==> src/rtl/obi_master_pkg.sv <==
// obi_master_pkg: shared types and limits for the pipelined OBI manager
package obi_master_pkg;
  typedef enum logic {A_IDLE = 1'b0, A_ADDR = 1'b1} a_state_e;
  localparam int unsigned MAX_OUTSTANDING_LIMIT = 16;
endpackage

==> src/rtl/obi_rsp_reg.sv <==
// obi_rsp_reg: one-entry valid/ready response buffer holding rdata and err
module obi_rsp_reg #(
  parameter int DATA_WIDTH = 32
) (
  input  logic                  clk_i,
  input  logic                  rst_ni,
  input  logic                  in_valid_i,
  output logic                  in_ready_o,
  input  logic [DATA_WIDTH-1:0] in_rdata_i,
  input  logic                  in_err_i,
  output logic                  out_valid_o,
  input  logic                  out_ready_i,
  output logic [DATA_WIDTH-1:0] out_rdata_o,
  output logic                  out_err_o
);
  logic                  vld_q, vld_d;
  logic [DATA_WIDTH-1:0] rdata_q, rdata_d;
  logic                  err_q, err_d;
  logic                  fire;

  // accept a new entry whenever empty or being drained this cycle
  always_comb begin
    in_ready_o  = !vld_q || out_ready_i;
    fire        = in_valid_i && in_ready_o;
    vld_d       = fire ? 1'b1 : (out_ready_i ? 1'b0 : vld_q);
    rdata_d     = fire ? in_rdata_i : rdata_q;
    err_d       = fire ? in_err_i : err_q;
    out_valid_o = vld_q;
    out_rdata_o = rdata_q;
    out_err_o   = err_q;
  end

  // entry storage
  always_ff @(posedge clk_i or negedge rst_ni) begin
    if (!rst_ni) begin
      vld_q   <= 1'b0;
      rdata_q <= '0;
      err_q   <= 1'b0;
    end else begin
      vld_q   <= vld_d;
      rdata_q <= rdata_d;
      err_q   <= err_d;
    end
  end
endmodule

==> src/rtl/obi_master_pipelined.sv <==
// obi_master_pipelined: OBI manager keeping several transfers in flight with in-order responses
module obi_master_pipelined
  import obi_master_pkg::*;
#(
  parameter int ADDR_WIDTH      = 32,
  parameter int DATA_WIDTH      = 32,
  parameter int MAX_OUTSTANDING = 4,
  parameter int ERR_CNT_WIDTH   = 8
) (
  input  logic                                 clk_i,
  input  logic                                 reset_ni,
  input  logic                                 ctrl_req_i,
  output logic                                 ctrl_gnt_o,
  input  logic                                 ctrl_we_i,
  input  logic [DATA_WIDTH/8-1:0]              ctrl_be_i,
  input  logic [ADDR_WIDTH-1:0]                ctrl_addr_i,
  input  logic [DATA_WIDTH-1:0]                ctrl_wdata_i,
  output logic                                 ctrl_rvalid_o,
  input  logic                                 ctrl_rready_i,
  output logic [DATA_WIDTH-1:0]                ctrl_rdata_o,
  output logic                                 ctrl_err_o,
  output logic                                 obi_req_o,
  input  logic                                 obi_gnt_i,
  output logic [ADDR_WIDTH-1:0]                obi_addr_o,
  output logic                                 obi_we_o,
  output logic [DATA_WIDTH/8-1:0]              obi_be_o,
  output logic [DATA_WIDTH-1:0]                obi_wdata_o,
  input  logic                                 obi_rvalid_i,
  output logic                                 obi_rready_o,
  input  logic [DATA_WIDTH-1:0]                obi_rdata_i,
  input  logic                                 obi_err_i,
  output logic [$clog2(MAX_OUTSTANDING+1)-1:0] outstanding_o,
  output logic [ERR_CNT_WIDTH-1:0]             err_cnt_o,
  output logic                                 proto_err_o
);
  localparam int BW = DATA_WIDTH / 8;
  localparam int SW = $clog2(MAX_OUTSTANDING + 1);

  typedef struct packed {
    logic [ADDR_WIDTH-1:0] addr;
    logic                  we;
    logic [BW-1:0]         be;
    logic [DATA_WIDTH-1:0] wdata;
  } a_chan_t;

  typedef struct packed {
    logic [DATA_WIDTH-1:0] rdata;
    logic                  err;
  } r_chan_t;

  if (MAX_OUTSTANDING < 1 || MAX_OUTSTANDING > MAX_OUTSTANDING_LIMIT) begin : g_bad_max
    $error("MAX_OUTSTANDING out of range");
  end

  a_state_e                 a_state_q, a_state_d;
  a_chan_t                  a_q, a_d;
  logic [SW-1:0]            slots_q, slots_d, issued, push_idx;
  logic [MAX_OUTSTANDING-1:0] we_q, we_d, we_pop;
  logic [ERR_CNT_WIDTH-1:0] err_cnt_q, err_cnt_d;
  logic                     proto_err_q, proto_err_d;
  logic                     a_vld, accept, a_hs, r_in_vld, r_in_rdy, r_hs;
  r_chan_t                  r_in;

  // handshake decisions; gnt and rready are forced low while reset is held
  always_comb begin
    a_vld        = a_state_q == A_ADDR;
    issued       = slots_q - SW'(a_vld);
    ctrl_gnt_o   = reset_ni && (slots_q < SW'(MAX_OUTSTANDING)) && (!a_vld || obi_gnt_i);
    accept       = ctrl_req_i && ctrl_gnt_o;
    a_hs         = a_vld && obi_gnt_i;
    r_in_vld     = obi_rvalid_i && (issued != '0);
    obi_rready_o = reset_ni && r_in_rdy;
    r_hs         = r_in_vld && obi_rready_o;
    r_in.rdata   = we_q[0] ? '0 : obi_rdata_i;
    r_in.err     = obi_err_i;
  end

  // A-phase next state: a new accept keeps the request up, a grant alone retires it
  always_comb begin
    a_state_d = accept ? A_ADDR : (a_hs ? A_IDLE : a_state_q);
  end

  // A-phase outputs straight from the A-register so they hold while stalled
  always_comb begin
    obi_req_o   = a_vld;
    obi_addr_o  = a_q.addr;
    obi_we_o    = a_q.we;
    obi_be_o    = a_q.be;
    obi_wdata_o = a_q.wdata;
  end

  // A-register load, slot count, in-order write-flag queue, error tracking
  always_comb begin
    a_d         = accept ? a_chan_t'{addr: ctrl_addr_i, we: ctrl_we_i, be: ctrl_be_i,
                                     wdata: ctrl_wdata_i} : a_q;
    slots_d     = slots_q + SW'(accept) - SW'(r_hs);
    we_pop      = r_hs ? we_q >> 1 : we_q;
    push_idx    = issued - SW'(r_hs);
    we_d        = a_hs ? (we_pop & ~(MAX_OUTSTANDING'(1) << push_idx)) |
                         (MAX_OUTSTANDING'(a_q.we) << push_idx) : we_pop;
    err_cnt_d   = (r_hs && obi_err_i && err_cnt_q != '1) ? err_cnt_q + ERR_CNT_WIDTH'(1) : err_cnt_q;
    proto_err_d = proto_err_q || (obi_rvalid_i && issued == '0);
  end

  // state register
  always_ff @(posedge clk_i or negedge reset_ni) begin
    if (!reset_ni) begin
      a_state_q   <= A_IDLE;
      a_q         <= '0;
      slots_q     <= '0;
      we_q        <= '0;
      err_cnt_q   <= '0;
      proto_err_q <= 1'b0;
    end else begin
      a_state_q   <= a_state_d;
      a_q         <= a_d;
      slots_q     <= slots_d;
      we_q        <= we_d;
      err_cnt_q   <= err_cnt_d;
      proto_err_q <= proto_err_d;
    end
  end

  assign outstanding_o = slots_q;
  assign err_cnt_o     = err_cnt_q;
  assign proto_err_o   = proto_err_q;

  obi_rsp_reg #(.DATA_WIDTH(DATA_WIDTH)) u_rsp (
    .clk_i       (clk_i),
    .rst_ni      (reset_ni),
    .in_valid_i  (r_in_vld),
    .in_ready_o  (r_in_rdy),
    .in_rdata_i  (r_in.rdata),
    .in_err_i    (r_in.err),
    .out_valid_o (ctrl_rvalid_o),
    .out_ready_i (ctrl_rready_i),
    .out_rdata_o (ctrl_rdata_o),
    .out_err_o   (ctrl_err_o)
  );
endmodule

==> config.mk <==
export PLATFORM = asap7
export DESIGN_NAME = obi_master_pipelined
export DESIGN_NICKNAME = d
export VERILOG_FILES = /design/src/rtl/obi_master_pkg.sv /design/src/rtl/obi_rsp_reg.sv /design/src/rtl/obi_master_pipelined.sv
export SDC_FILE = /design/constraint.sdc
export NUM_CORES = 1
export LEC_CHECK = 0
export BUFFER_PORTS_ARGS = -buffer_cell BUFx4_ASAP7_75t_R
export CAP_MARGIN = 25
export CORE_UTILIZATION = 55
export CORNER = BC
export DETAILED_ROUTE_END_ITERATION = 12
export GPL_TIMING_DRIVEN = 0
export PLACE_DENSITY = 0.84
export SLEW_MARGIN = 20
export SYNTH_ARGS = -nofsm -noshare
export SYNTH_HDL_FRONTEND = slang
export SYNTH_SLANG_ARGS = --single-unit
==> constraint.sdc <==
# times in ps, capacitances in fF
create_clock -name clk_i -period 450 [get_ports clk_i]
set_input_delay 90 -clock clk_i [delete_from_list [all_inputs] [get_ports clk_i]]
set_output_delay 90 -clock clk_i [all_outputs]
set_load 3 [all_outputs]
==> impl_metrics.csv, run 1 <==
group,metric,value,unit
pwr,max-vdd-ir-drop,5.15,mV
pwr,p_leak,58.9,nW
timing,finalCriticalPeriod,380,ps
global_routing,gr-total-overflow,0,
floorplanning,start_util,56.0,%
cts,clock_latency,59,ps
outcome,outcome,"finished clean",
critical_path,worstSetupEndpointType,"primary output",
timing,period_share,84.4,%
critical_path,cp_max_fo,59,
logic_synthesis,avgSynthCellArea,0.144,um^2
min_path,hp-class,"input port to asynchronous set/reset pin",
routing,vias,6415,
critical_path,path_class,"input port to primary output",
floorplanning,rows,44,
routing,drt_iter0_markers,139,
cells_and_area,drive_gt1_share,34.4,%
timing,rsz0062_at_grt,"false",
cells_and_area,antenna_cells,0,
pwr,fin_total_pwr,2.32,mW
routing,routed_wl,1970,um
cells_and_area,design_area,116,um^2
logic_synthesis,yosysWarnings,1,
floorplanning,ioPinCount,226,
cts,cts-root-buf,"BUFx4",
timing,setup-violations-final,0,
floorplanning,coreArea,142,um^2
place,gp_congestion,0.591,
logic_synthesis,syn_inst,554,
global_routing,track_usage,12.4,%
logic_synthesis,ys_ff_latch,120,
timing,maxSlewHeadroom,66.5,%
logic_synthesis,syn_area,79.7,um^2
routing,ant_nets,0,
timing,tns,0,ps
floorplanning,die_w,14.0,um
cts,cts_tree,"done",
cts,cts_max_path_buffers,2,
cts,htreeDepth,4,
logic_synthesis,ys_seq_area_share,57.0,%
cells_and_area,syn_to_final_growth,45.8,%
timing,tightestPinTransition,107,ps
cts,holdBufCountCts,0,
place,dp_hpwl,1500,um
cts,cts_setup_buffers,0,
logic_synthesis,synth.distinct_cells,31,
cells_and_area,final_core_util,81.7,%
cells_and_area,fin_nets,1027,
floorplanning,dieHeight,14.0,um
timing,drv_slew,0,
global_routing,grt_pass1_vias,6258,
routing,firstDrtPassIters,3,
critical_path,worstPathRequired,360,ps
timing,finClkSkew,2.81,ps
routing,drc,0,
routing,wl_per_cell,1.94,um
cells_and_area,final_cell_count_no_fill,1015,
global_routing,grt_pass1_wl,3090,um
place,placed_area,110,um^2
cts,cts_buffers,17,
critical_path,cp_data_arrival_time,290,ps
global_routing,grt_max_degree,124,
place,pre_cts_ws,11.0,ps
timing,fmax,2630,MHz
timing,hold_violations,0,
place,io_buffer_count,224,
pwr,power_density,19900,nW/um^2
cts,cts_resized,0,
routing,via_per_inst,6.32,
job,maxCapViolCount,0,
cts,cts.clk_slew.worst_paths,10,ps
floorplanning,die_area,197,um^2
timing,fin_hold_ws,29.3,ps
critical_path,worstSetupStartpointType,"input port",
cts,clock_sinks,120,
timing,postLayoutSetupSlackWorst,70.2,ps
place,place_inst,985,
==> synth_stat cells <==
master | number | area share [%]
OR4x1 | 2 | 0.26
NAND2x1 | 9 | 0.99
OR5x1 | 3 | 0.44
NOR2x1 | 2 | 0.22
XNOR2x1 | 3 | 0.66
AND2x2 | 6 | 0.66
OAI21x1 | 4 | 0.59
OA31x2 | 1 | 0.27
OA211x2 | 5 | 0.73
AO32x1 | 1 | 0.15
AND3x1 | 104 | 11
XOR2x2 | 1 | 0.20
AO21x1 | 107 | 12
AND3x2 | 1 | 0.13
AND4x1 | 4 | 0.51
AO21x2 | 1 | 0.13
INVx1 | 123 | 6.7
AOI211x1 | 1 | 0.22
AOI21x1 | 1 | 0.15
DFFASRHQNx1 | 120 | 57
FAx1 | 1 | 0.26
OR3x1 | 2 | 0.22
BUFx2 | 32 | 2.9
BUFx6f | 1 | 0.18
OA21x2 | 6 | 0.77
AO211x2 | 1 | 0.29
TIEHIx1 | 1 | 0.055
XNOR2x2 | 8 | 1.6
AO221x1 | 1 | 0.18
BUFx3 | 1 | 0.11
MAJx2 | 1 | 0.16
==> power by group <==
part	total [mW]	internal, mW	switching, mW
clock	0.474	0.322	0.152
combinational	1.11	0.556	0.552
sequential	0.736	0.656	0.0799
total	2.32	1.53	0.784
==> path summary, 6_finish.rpt <==
kind	startpoint	end	slack (ps)	cells after the start
setup / recovery	reset_ni	ctrl_gnt_o	70	6
hold / removal	reset_ni	obi_wdata_o[26]	29	1
setup reg to reg	outstanding_o[2]	outstanding_o[2]	180	9
hold reg to reg	obi_we_o	we_q[0]	37	1
max in group asynchronous	reset_ni	obi_addr_o[21]	314	3
min in group clk_i	obi_we_o	we_q[0]	37	1
==> cell families after synthesis <==
group           Yosys count  synth area share, %
buf+inv                 157                 9.97
simple gates            133                 14.8
compound gates          129                 15.2
flops                   120                 57.0
xor+xnor                 12                 2.47
fa+ha+maj                 2                0.421
other cells               1               0.0549
==> layout make-up <==
cell class	count	area (um^2)
flip-flops and latches	120	45.5
fillers	625	26.1
inverters	123	5.38
well taps	88	2.57
multi-input cells	276	26.3
repair buffers	226	23.5
plain buffers	34	2.57
clock buffers	28	5.28
tie cells	120	5.25
==> critical path, cell delays in order <==
cell	delay (ps)
BUFx4	22
BUFx16f	21
OA211x2	49
BUFx2	24
BUFx2	27
BUFx4	25
==> sequential cells by signal (all words and copies together), names as in the netlist <==
register           cells
u_rsp.out_valid_o      1
we_q                   4
obi_we_o               1
obi_wdata_o           32
proto_err_o            1
u_rsp.out_rdata_o     32
err_cnt_o              8
outstanding_o          3
u_rsp.out_err_o        1
obi_be_o               4
obi_req_o              1
obi_addr_o            32
==> per-layer routing <==
metal / track usage (%) / wire, um / vias to the layer above / part of all wire (%)
M1: - / - / 2381 / -
M2: 24.1 / 577 / 3320 / 29
M3: 24.4 / 956 / 551 / 49
M4: 6.82 / 285 / 163 / 14
M5: 6.06 / 151 / 0 / 7.7
M6: 0 / 0 / 0 / 0
M7: 0 / 0 / - / 0
==> cells in the final DEF (no fill, tap or decap), types with 2 or more instances in the layout <==
cell type / n
BUFx8: 3
BUFx10: 16
OA21x2: 6
BUFx12: 5
OR4x1: 2
OA211x2: 5
OR3x1: 2
DFFASRHQNx1: 120
TIEHIx1: 120
BUFx2: 35
AO21x1: 107
NAND2x1: 9
AND3x1: 104
OR5x1: 3
AND4x1: 4
INVx1: 123
BUFx16f: 2
AND2x2: 6
OAI21x1: 4
BUFx4: 225
NOR2x1: 2
XNOR2x2: 8
XNOR2x1: 3
Power figures use the tool's default switching activity.
==> run 2, diff against run 1 <==
--- a/config.mk
+++ b/config.mk
@@ -7,11 +7,11 @@
 export LEC_CHECK = 0
 export BUFFER_PORTS_ARGS = -buffer_cell BUFx4_ASAP7_75t_R
 export CAP_MARGIN = 25
-export CORE_UTILIZATION = 55
+export CORE_UTILIZATION = 46
 export CORNER = BC
 export DETAILED_ROUTE_END_ITERATION = 12
 export GPL_TIMING_DRIVEN = 0
-export PLACE_DENSITY = 0.84
+export PLACE_DENSITY = 0.75
 export SLEW_MARGIN = 20
 export SYNTH_ARGS = -nofsm -noshare
 export SYNTH_HDL_FRONTEND = slang
==> constraint.sdc (replaced) <==
# times in ps, capacitances in fF
create_clock -name clk_i -period 330 [get_ports clk_i]
set_input_delay 66 -clock clk_i [delete_from_list [all_inputs] [get_ports clk_i]]
set_output_delay 66 -clock clk_i [all_outputs]
set_load 3 [all_outputs]
==> impl_metrics.csv, run 2 (synthesis results as in run 1) <==
group,metric,value,unit
cts,cts_buffers,17,
timing,fmax,2720,MHz
cells_and_area,syn_to_final_growth,46.4,%
cts,cts.clk_slew.worst_paths,10,ps
job,maxCapViolCount,0,
global_routing,grt_max_degree,124,
cells_and_area,drive_gt1_share,34.6,%
critical_path,worstPathRequired,264,ps
cells_and_area,fin_nets,1026,
routing,wl_per_cell,1.88,um
critical_path,worstSetupEndpointType,"primary output",
timing,setup-violations-final,3,
place,io_buffer_count,224,
floorplanning,rows,48,
timing,drv_slew,0,
critical_path,path_class,"input port to primary output",
timing,maxSlewHeadroom,14.7,%
cells_and_area,design_area,117,um^2
critical_path,cp_data_arrival_time,302,ps
cells_and_area,final_core_util,68.6,%
timing,finalCriticalPeriod,368,ps
critical_path,cp_max_fo,123,
routing,vias,6423,
pwr,pwr-share-seq,31.4,%
floorplanning,die_area,230,um^2
timing,tightestPinTransition,273,ps
timing,hold_violations,0,
pwr,max-vdd-ir-drop,6.20,mV
critical_path,worstSetupStartpointType,"input port",
routing,firstDrtPassIters,3,
cells_and_area,final_common_cell,"BUFx4",
pwr,internal_power,2.12,mW
timing,finClkSkew,3.32,ps
global_routing,grt_pass1_wl,3050,um
cells_and_area,final_cell_mix,"224 x BUFx4, 123 x INVx1, 120 x DFFASRHQNx1, 120 x TIEHIx1, 107 x AO21x1",
place,pre_cts_ws,-93.8,ps
cells_and_area,antenna_cells,0,
cts,cts_max_path_buffers,2,
floorplanning,ioPinCount,226,
timing,rsz0062_at_grt,"false",
timing,tns,-82.8,ps
routing,drt_iter0_markers,163,
floorplanning,coreArea,170,um^2
cts,cts_tree,"done",
pwr,p_leak,59.1,nW
routing,ant_nets,0,
min_path,hp-class,"input port to asynchronous set/reset pin",
outcome,outcome,"finished with violations",
routing,routed_wl,1930,um
global_routing,grt_pass1_vias,6190,
cts,cts-root-buf,"BUFx4",
floorplanning,die_w,15.2,um
place,placed_area,111,um^2
floorplanning,start_util,46.9,%
cts,htreeDepth,4,
pwr,clkPwrFrac,21.5,%
floorplanning,dieHeight,15.2,um
pwr,p_sw,1.07,mW
place,dp_hpwl,1510,um
outcome,violations,"negative setup slack",
global_routing,track_usage,10.4,%
cts,clock_latency,60,ps
timing,postLayoutSetupSlackWorst,-37.8,ps
timing,period_share,111,%
global_routing,gr-total-overflow,0,
cts,holdBufCountCts,0,
cts,clock_sinks,120,
pwr,power_density,27400,nW/um^2
pwr,switching_share,33.6,%
routing,drc,0,
pwr,combPwrFrac,47.1,%
place,gp_congestion,0.598,
routing,via_per_inst,6.27,
run 2: cell types whose count changed in the layout (fill, tap and decap cells not counted), sizes merged:
cell  before  now
BUF      288  287
INV      123  126
run 2: what timing repair did:
| action | 4_1_cts | 5_1_grt |
|---|---|---|
| gates resized for setup | 4 | 5 |
| cloned | 0 | 0 |
| setup buffers | 0 | 2 |
| pin swaps | 1 | 1 |
| endpoints found under the setup margin | 3 | 3 |
run 2: power groups by stage:
stage	Sequential, mW	Combinational [mW]	Clock [mW]
after global routing	1.02	1.57	0.713
final	1.00	1.51	0.689
after CTS	1.01	1.51	0.695
after floorplan	1.00	0.907	0
after global placement	1.01	1.49	0
after detailed placement	1.02	1.50	0
run 2: final cells by class:
class | instances | area [um^2]
repair buffers | 226 | 23.2
clock buffers | 28 | 5.54
tie cells | 120 | 5.25
flip-flops and latches | 120 | 45.5
fillers | 892 | 53.3
plain buffers | 33 | 2.57
inverters | 123 | 5.38
multi-input cells | 276 | 26.3
well taps | 96 | 2.80
clock inverters | 3 | 0.233
run 2: metal layers:
metal	wire length [um]	vias to the layer above	share of wire, %	global-route usage [%]
M3	861	495	45	18.9
M6	0	0	0	0
M2	629	3412	33	21.2
M7	0	-	0	0
M1	-	2383	-	-
M4	306	133	16	7.11
M5	134	0	6.9	4.72
run 2: final timing paths:
kind / startpoint / end / slack [ps] / cells after the start
setup reg to reg: outstanding_o[2] / outstanding_o[2] / 71 / 8
min in group clk_i: ctrl_addr_i[15] / obi_addr_o[15] / 26 / 2
max in group asynchronous: reset_ni / err_cnt_o[6] / 237 / 1
hold reg to reg: obi_we_o / we_q[0] / 37 / 1
setup / recovery: reset_ni / ctrl_gnt_o / -38 / 4
hold / removal: reset_ni / obi_wdata_o[27] / 7 / 1
run 2: worst max-delay path, stage by stage:
cell and delay (ps):
BUFx12f 19, OA211x2 90, BUFx6f 20, BUFx4 21
run 2: per-stage QoR:
stage,power [mW],hold slack [ps],std cells
after CTS,3.21,23.0,1024
final,3.20,6.54,1025
after detailed placement,2.52,37.3,993
after global placement,2.50,37.5,993
after floorplan,1.91,35.9,673
after global routing,3.30,5.03,1025
==> run 3, diff against run 2 <==
--- a/config.mk
+++ b/config.mk
@@ -11,6 +11,7 @@
 export CORNER = BC
 export DETAILED_ROUTE_END_ITERATION = 12
 export GPL_TIMING_DRIVEN = 0
+export HOLD_SLACK_MARGIN = 15.0
 export PLACE_DENSITY = 0.75
 export SLEW_MARGIN = 20
 export SYNTH_ARGS = -nofsm -noshare
==> impl_metrics.csv, run 3 (synthesis results as in run 1) <==
group,metric,value,unit
global_routing,grt_pass1_vias,6190,
critical_path,r2r_cells,8,
routing,wl_per_cell,1.88,um
outcome,outcome,"finished clean",
timing,maxSlewHeadroom,58.1,%
timing,rsz0062_at_grt,"false",
critical_path,cp_data_arrival_time,242,ps
pwr,p_sw,1.07,mW
routing,firstDrtPassIters,3,
timing,finalCriticalPeriod,308,ps
floorplanning,coreArea,170,um^2
place,dp_hpwl,1510,um
cts,cts_max_path_buffers,2,
timing,fmax,3250,MHz
routing,drt_iter0_markers,157,
cells_and_area,syn_to_final_growth,46.6,%
cells_and_area,final_common_cell,"BUFx4",
routing,ant_nets,0,
cells_and_area,antenna_cells,0,
global_routing,grt_pass1_wl,3050,um
cts,htreeDepth,4,
place,gp_congestion,0.598,
timing,fin_hold_ws,25.5,ps
pwr,max-vdd-ir-drop,6.20,mV
routing,vias,6457,
critical_path,path_class,"input port to primary output",
critical_path,worstSetupStartpointType,"input port",
critical_path,worstPathRequired,264,ps
routing,routed_wl,1930,um
cells_and_area,drive_gt1_share,34.7,%
cts,cts_buffers,17,
min_path,hold_path_end,"obi_addr_o[15]",
floorplanning,die_w,15.2,um
timing,drv_slew,0,
timing,tightestPinTransition,134,ps
global_routing,track_usage,10.4,%
pwr,switching_share,33.6,%
pwr,clkPwrFrac,21.5,%
timing,setup-violations-final,0,
min_path,hold_start,"ctrl_addr_i[15]",
floorplanning,die_area,230,um^2
floorplanning,rows,48,
timing,finClkSkew,3.26,ps
cells_and_area,final_cell_mix,"224 x BUFx4, 123 x INVx1, 120 x DFFASRHQNx1, 120 x TIEHIx1, 107 x AO21x1",
critical_path,cp_max_fo,99,
cts,cts_tree,"done",
cts,cts-root-buf,"BUFx4",
global_routing,grt_max_degree,124,
timing,period_share,93.3,%
pwr,combPwrFrac,47.1,%
cells_and_area,fin_nets,1028,
pwr,pwr-share-seq,31.4,%
pwr,fin_total_pwr,3.20,mW
critical_path,worstSetupEndpointType,"primary output",
cts,cts.clk_slew.worst_paths,10,ps
floorplanning,dieHeight,15.2,um
pwr,internal_power,2.12,mW
global_routing,gr-total-overflow,0,
floorplanning,start_util,46.9,%
min_path,hp-class,"input port to flip-flop",
floorplanning,ioPinCount,226,
place,io_buffer_count,224,
timing,hold_violations,0,
critical_path,rrSetupSlack,72,ps
job,maxCapViolCount,0,
routing,via_per_inst,6.29,
min_path,whs_path_depth,2,
routing,drc,0,
cts,clock_sinks,120,
pwr,power_density,27400,nW/um^2
cts,clock_latency,60,ps
critical_path,worst_r2r_endpoint,"outstanding_o[2]",
pwr,p_leak,59.1,nW
critical_path,rr_startpoint,"outstanding_o[2]",
==> run 3: changes by cell type in the layout (fill, tap and decap cells not counted) <==
cell   previous run  this run
BUFx2            31        33
==> run 3: final cells by class <==
class	count	area (um^2)
fill	893	53.2
clock inverter	3	0.233
inverter	123	5.38
clock buffer	28	5.54
sequential	120	45.5
tie	120	5.25
multi-input combinational	276	26.3
tap	96	2.80
buffer	33	2.57
timing repair buffer	228	23.3
==> run 3: power by group through the flow <==
| stage | Clock [mW] | Combinational (mW) | Sequential, mW |
|---|---|---|---|
| after global placement | 0 | 1.49 | 1.01 |
| after detailed placement | 0 | 1.50 | 1.02 |
| after floorplan | 0 | 0.907 | 1.00 |
| final | 0.689 | 1.51 | 1.00 |
| after global routing | 0.713 | 1.57 | 1.02 |
| after CTS | 0.695 | 1.51 | 1.01 |
==> run 3: worst max-delay path, stage by stage <==
cell	delay, ps
BUFx2	14
BUFx12f	17
OA211x2	65
BUFx6f	20
BUFx4	21
==> run 3: worst max path at each step <==
| stage | start | end | slack, ps | cells after the start |
|---|---|---|---|---|
| finish | reset_ni | ctrl_gnt_o | 22 | 5 |
| floorplan | reset_ni | outstanding_o[2] | 78 | 8 |
| global placement | reset_ni | outstanding_o[2] | -86 | 9 |
| CTS | reset_ni | ctrl_gnt_o | 1 | 5 |
| global route | reset_ni | outstanding_o[2] | 8 | 9 |
| detailed placement | reset_ni | outstanding_o[2] | -94 | 9 |
==> run 3: what timing repair did <==
| item | 4_1_cts | 5_1_grt |
|---|---|---|
| gates cloned | 0 | 0 |
| setup endpoints to repair | 3 | 3 |
| resized for setup | 4 | 5 |
| pin swaps | 1 | 1 |
| hold buffers | 0 | 2 |
| setup buffers | 0 | 2 |
| endpoints found under the hold margin | 0 | 25 |
==> run 3: layer usage <==
layer	routed length [um]	share of wire, %	track usage, %
M5	135	7.0	4.72
M4	311	16	7.11
M7	0	0	0
M2	620	32	21.2
M3	863	45	18.9
M6	0	0	0
==> run 3: stage by stage <==
step                      utilization [%]  instances  instance area [um^2]  TNS, ps  worst slack (ps)
after floorplan                         -        673                  84.9        0              78.1
after global placement               65.0        993                   111    -1555             -86.3
after detailed placement             65.0        993                   111    -1956             -93.8
after CTS                            68.5       1024                   116        0              1.30
after global routing                 68.7       1027                   117        0              8.39
final                                68.7       1027                   117        0              22.1
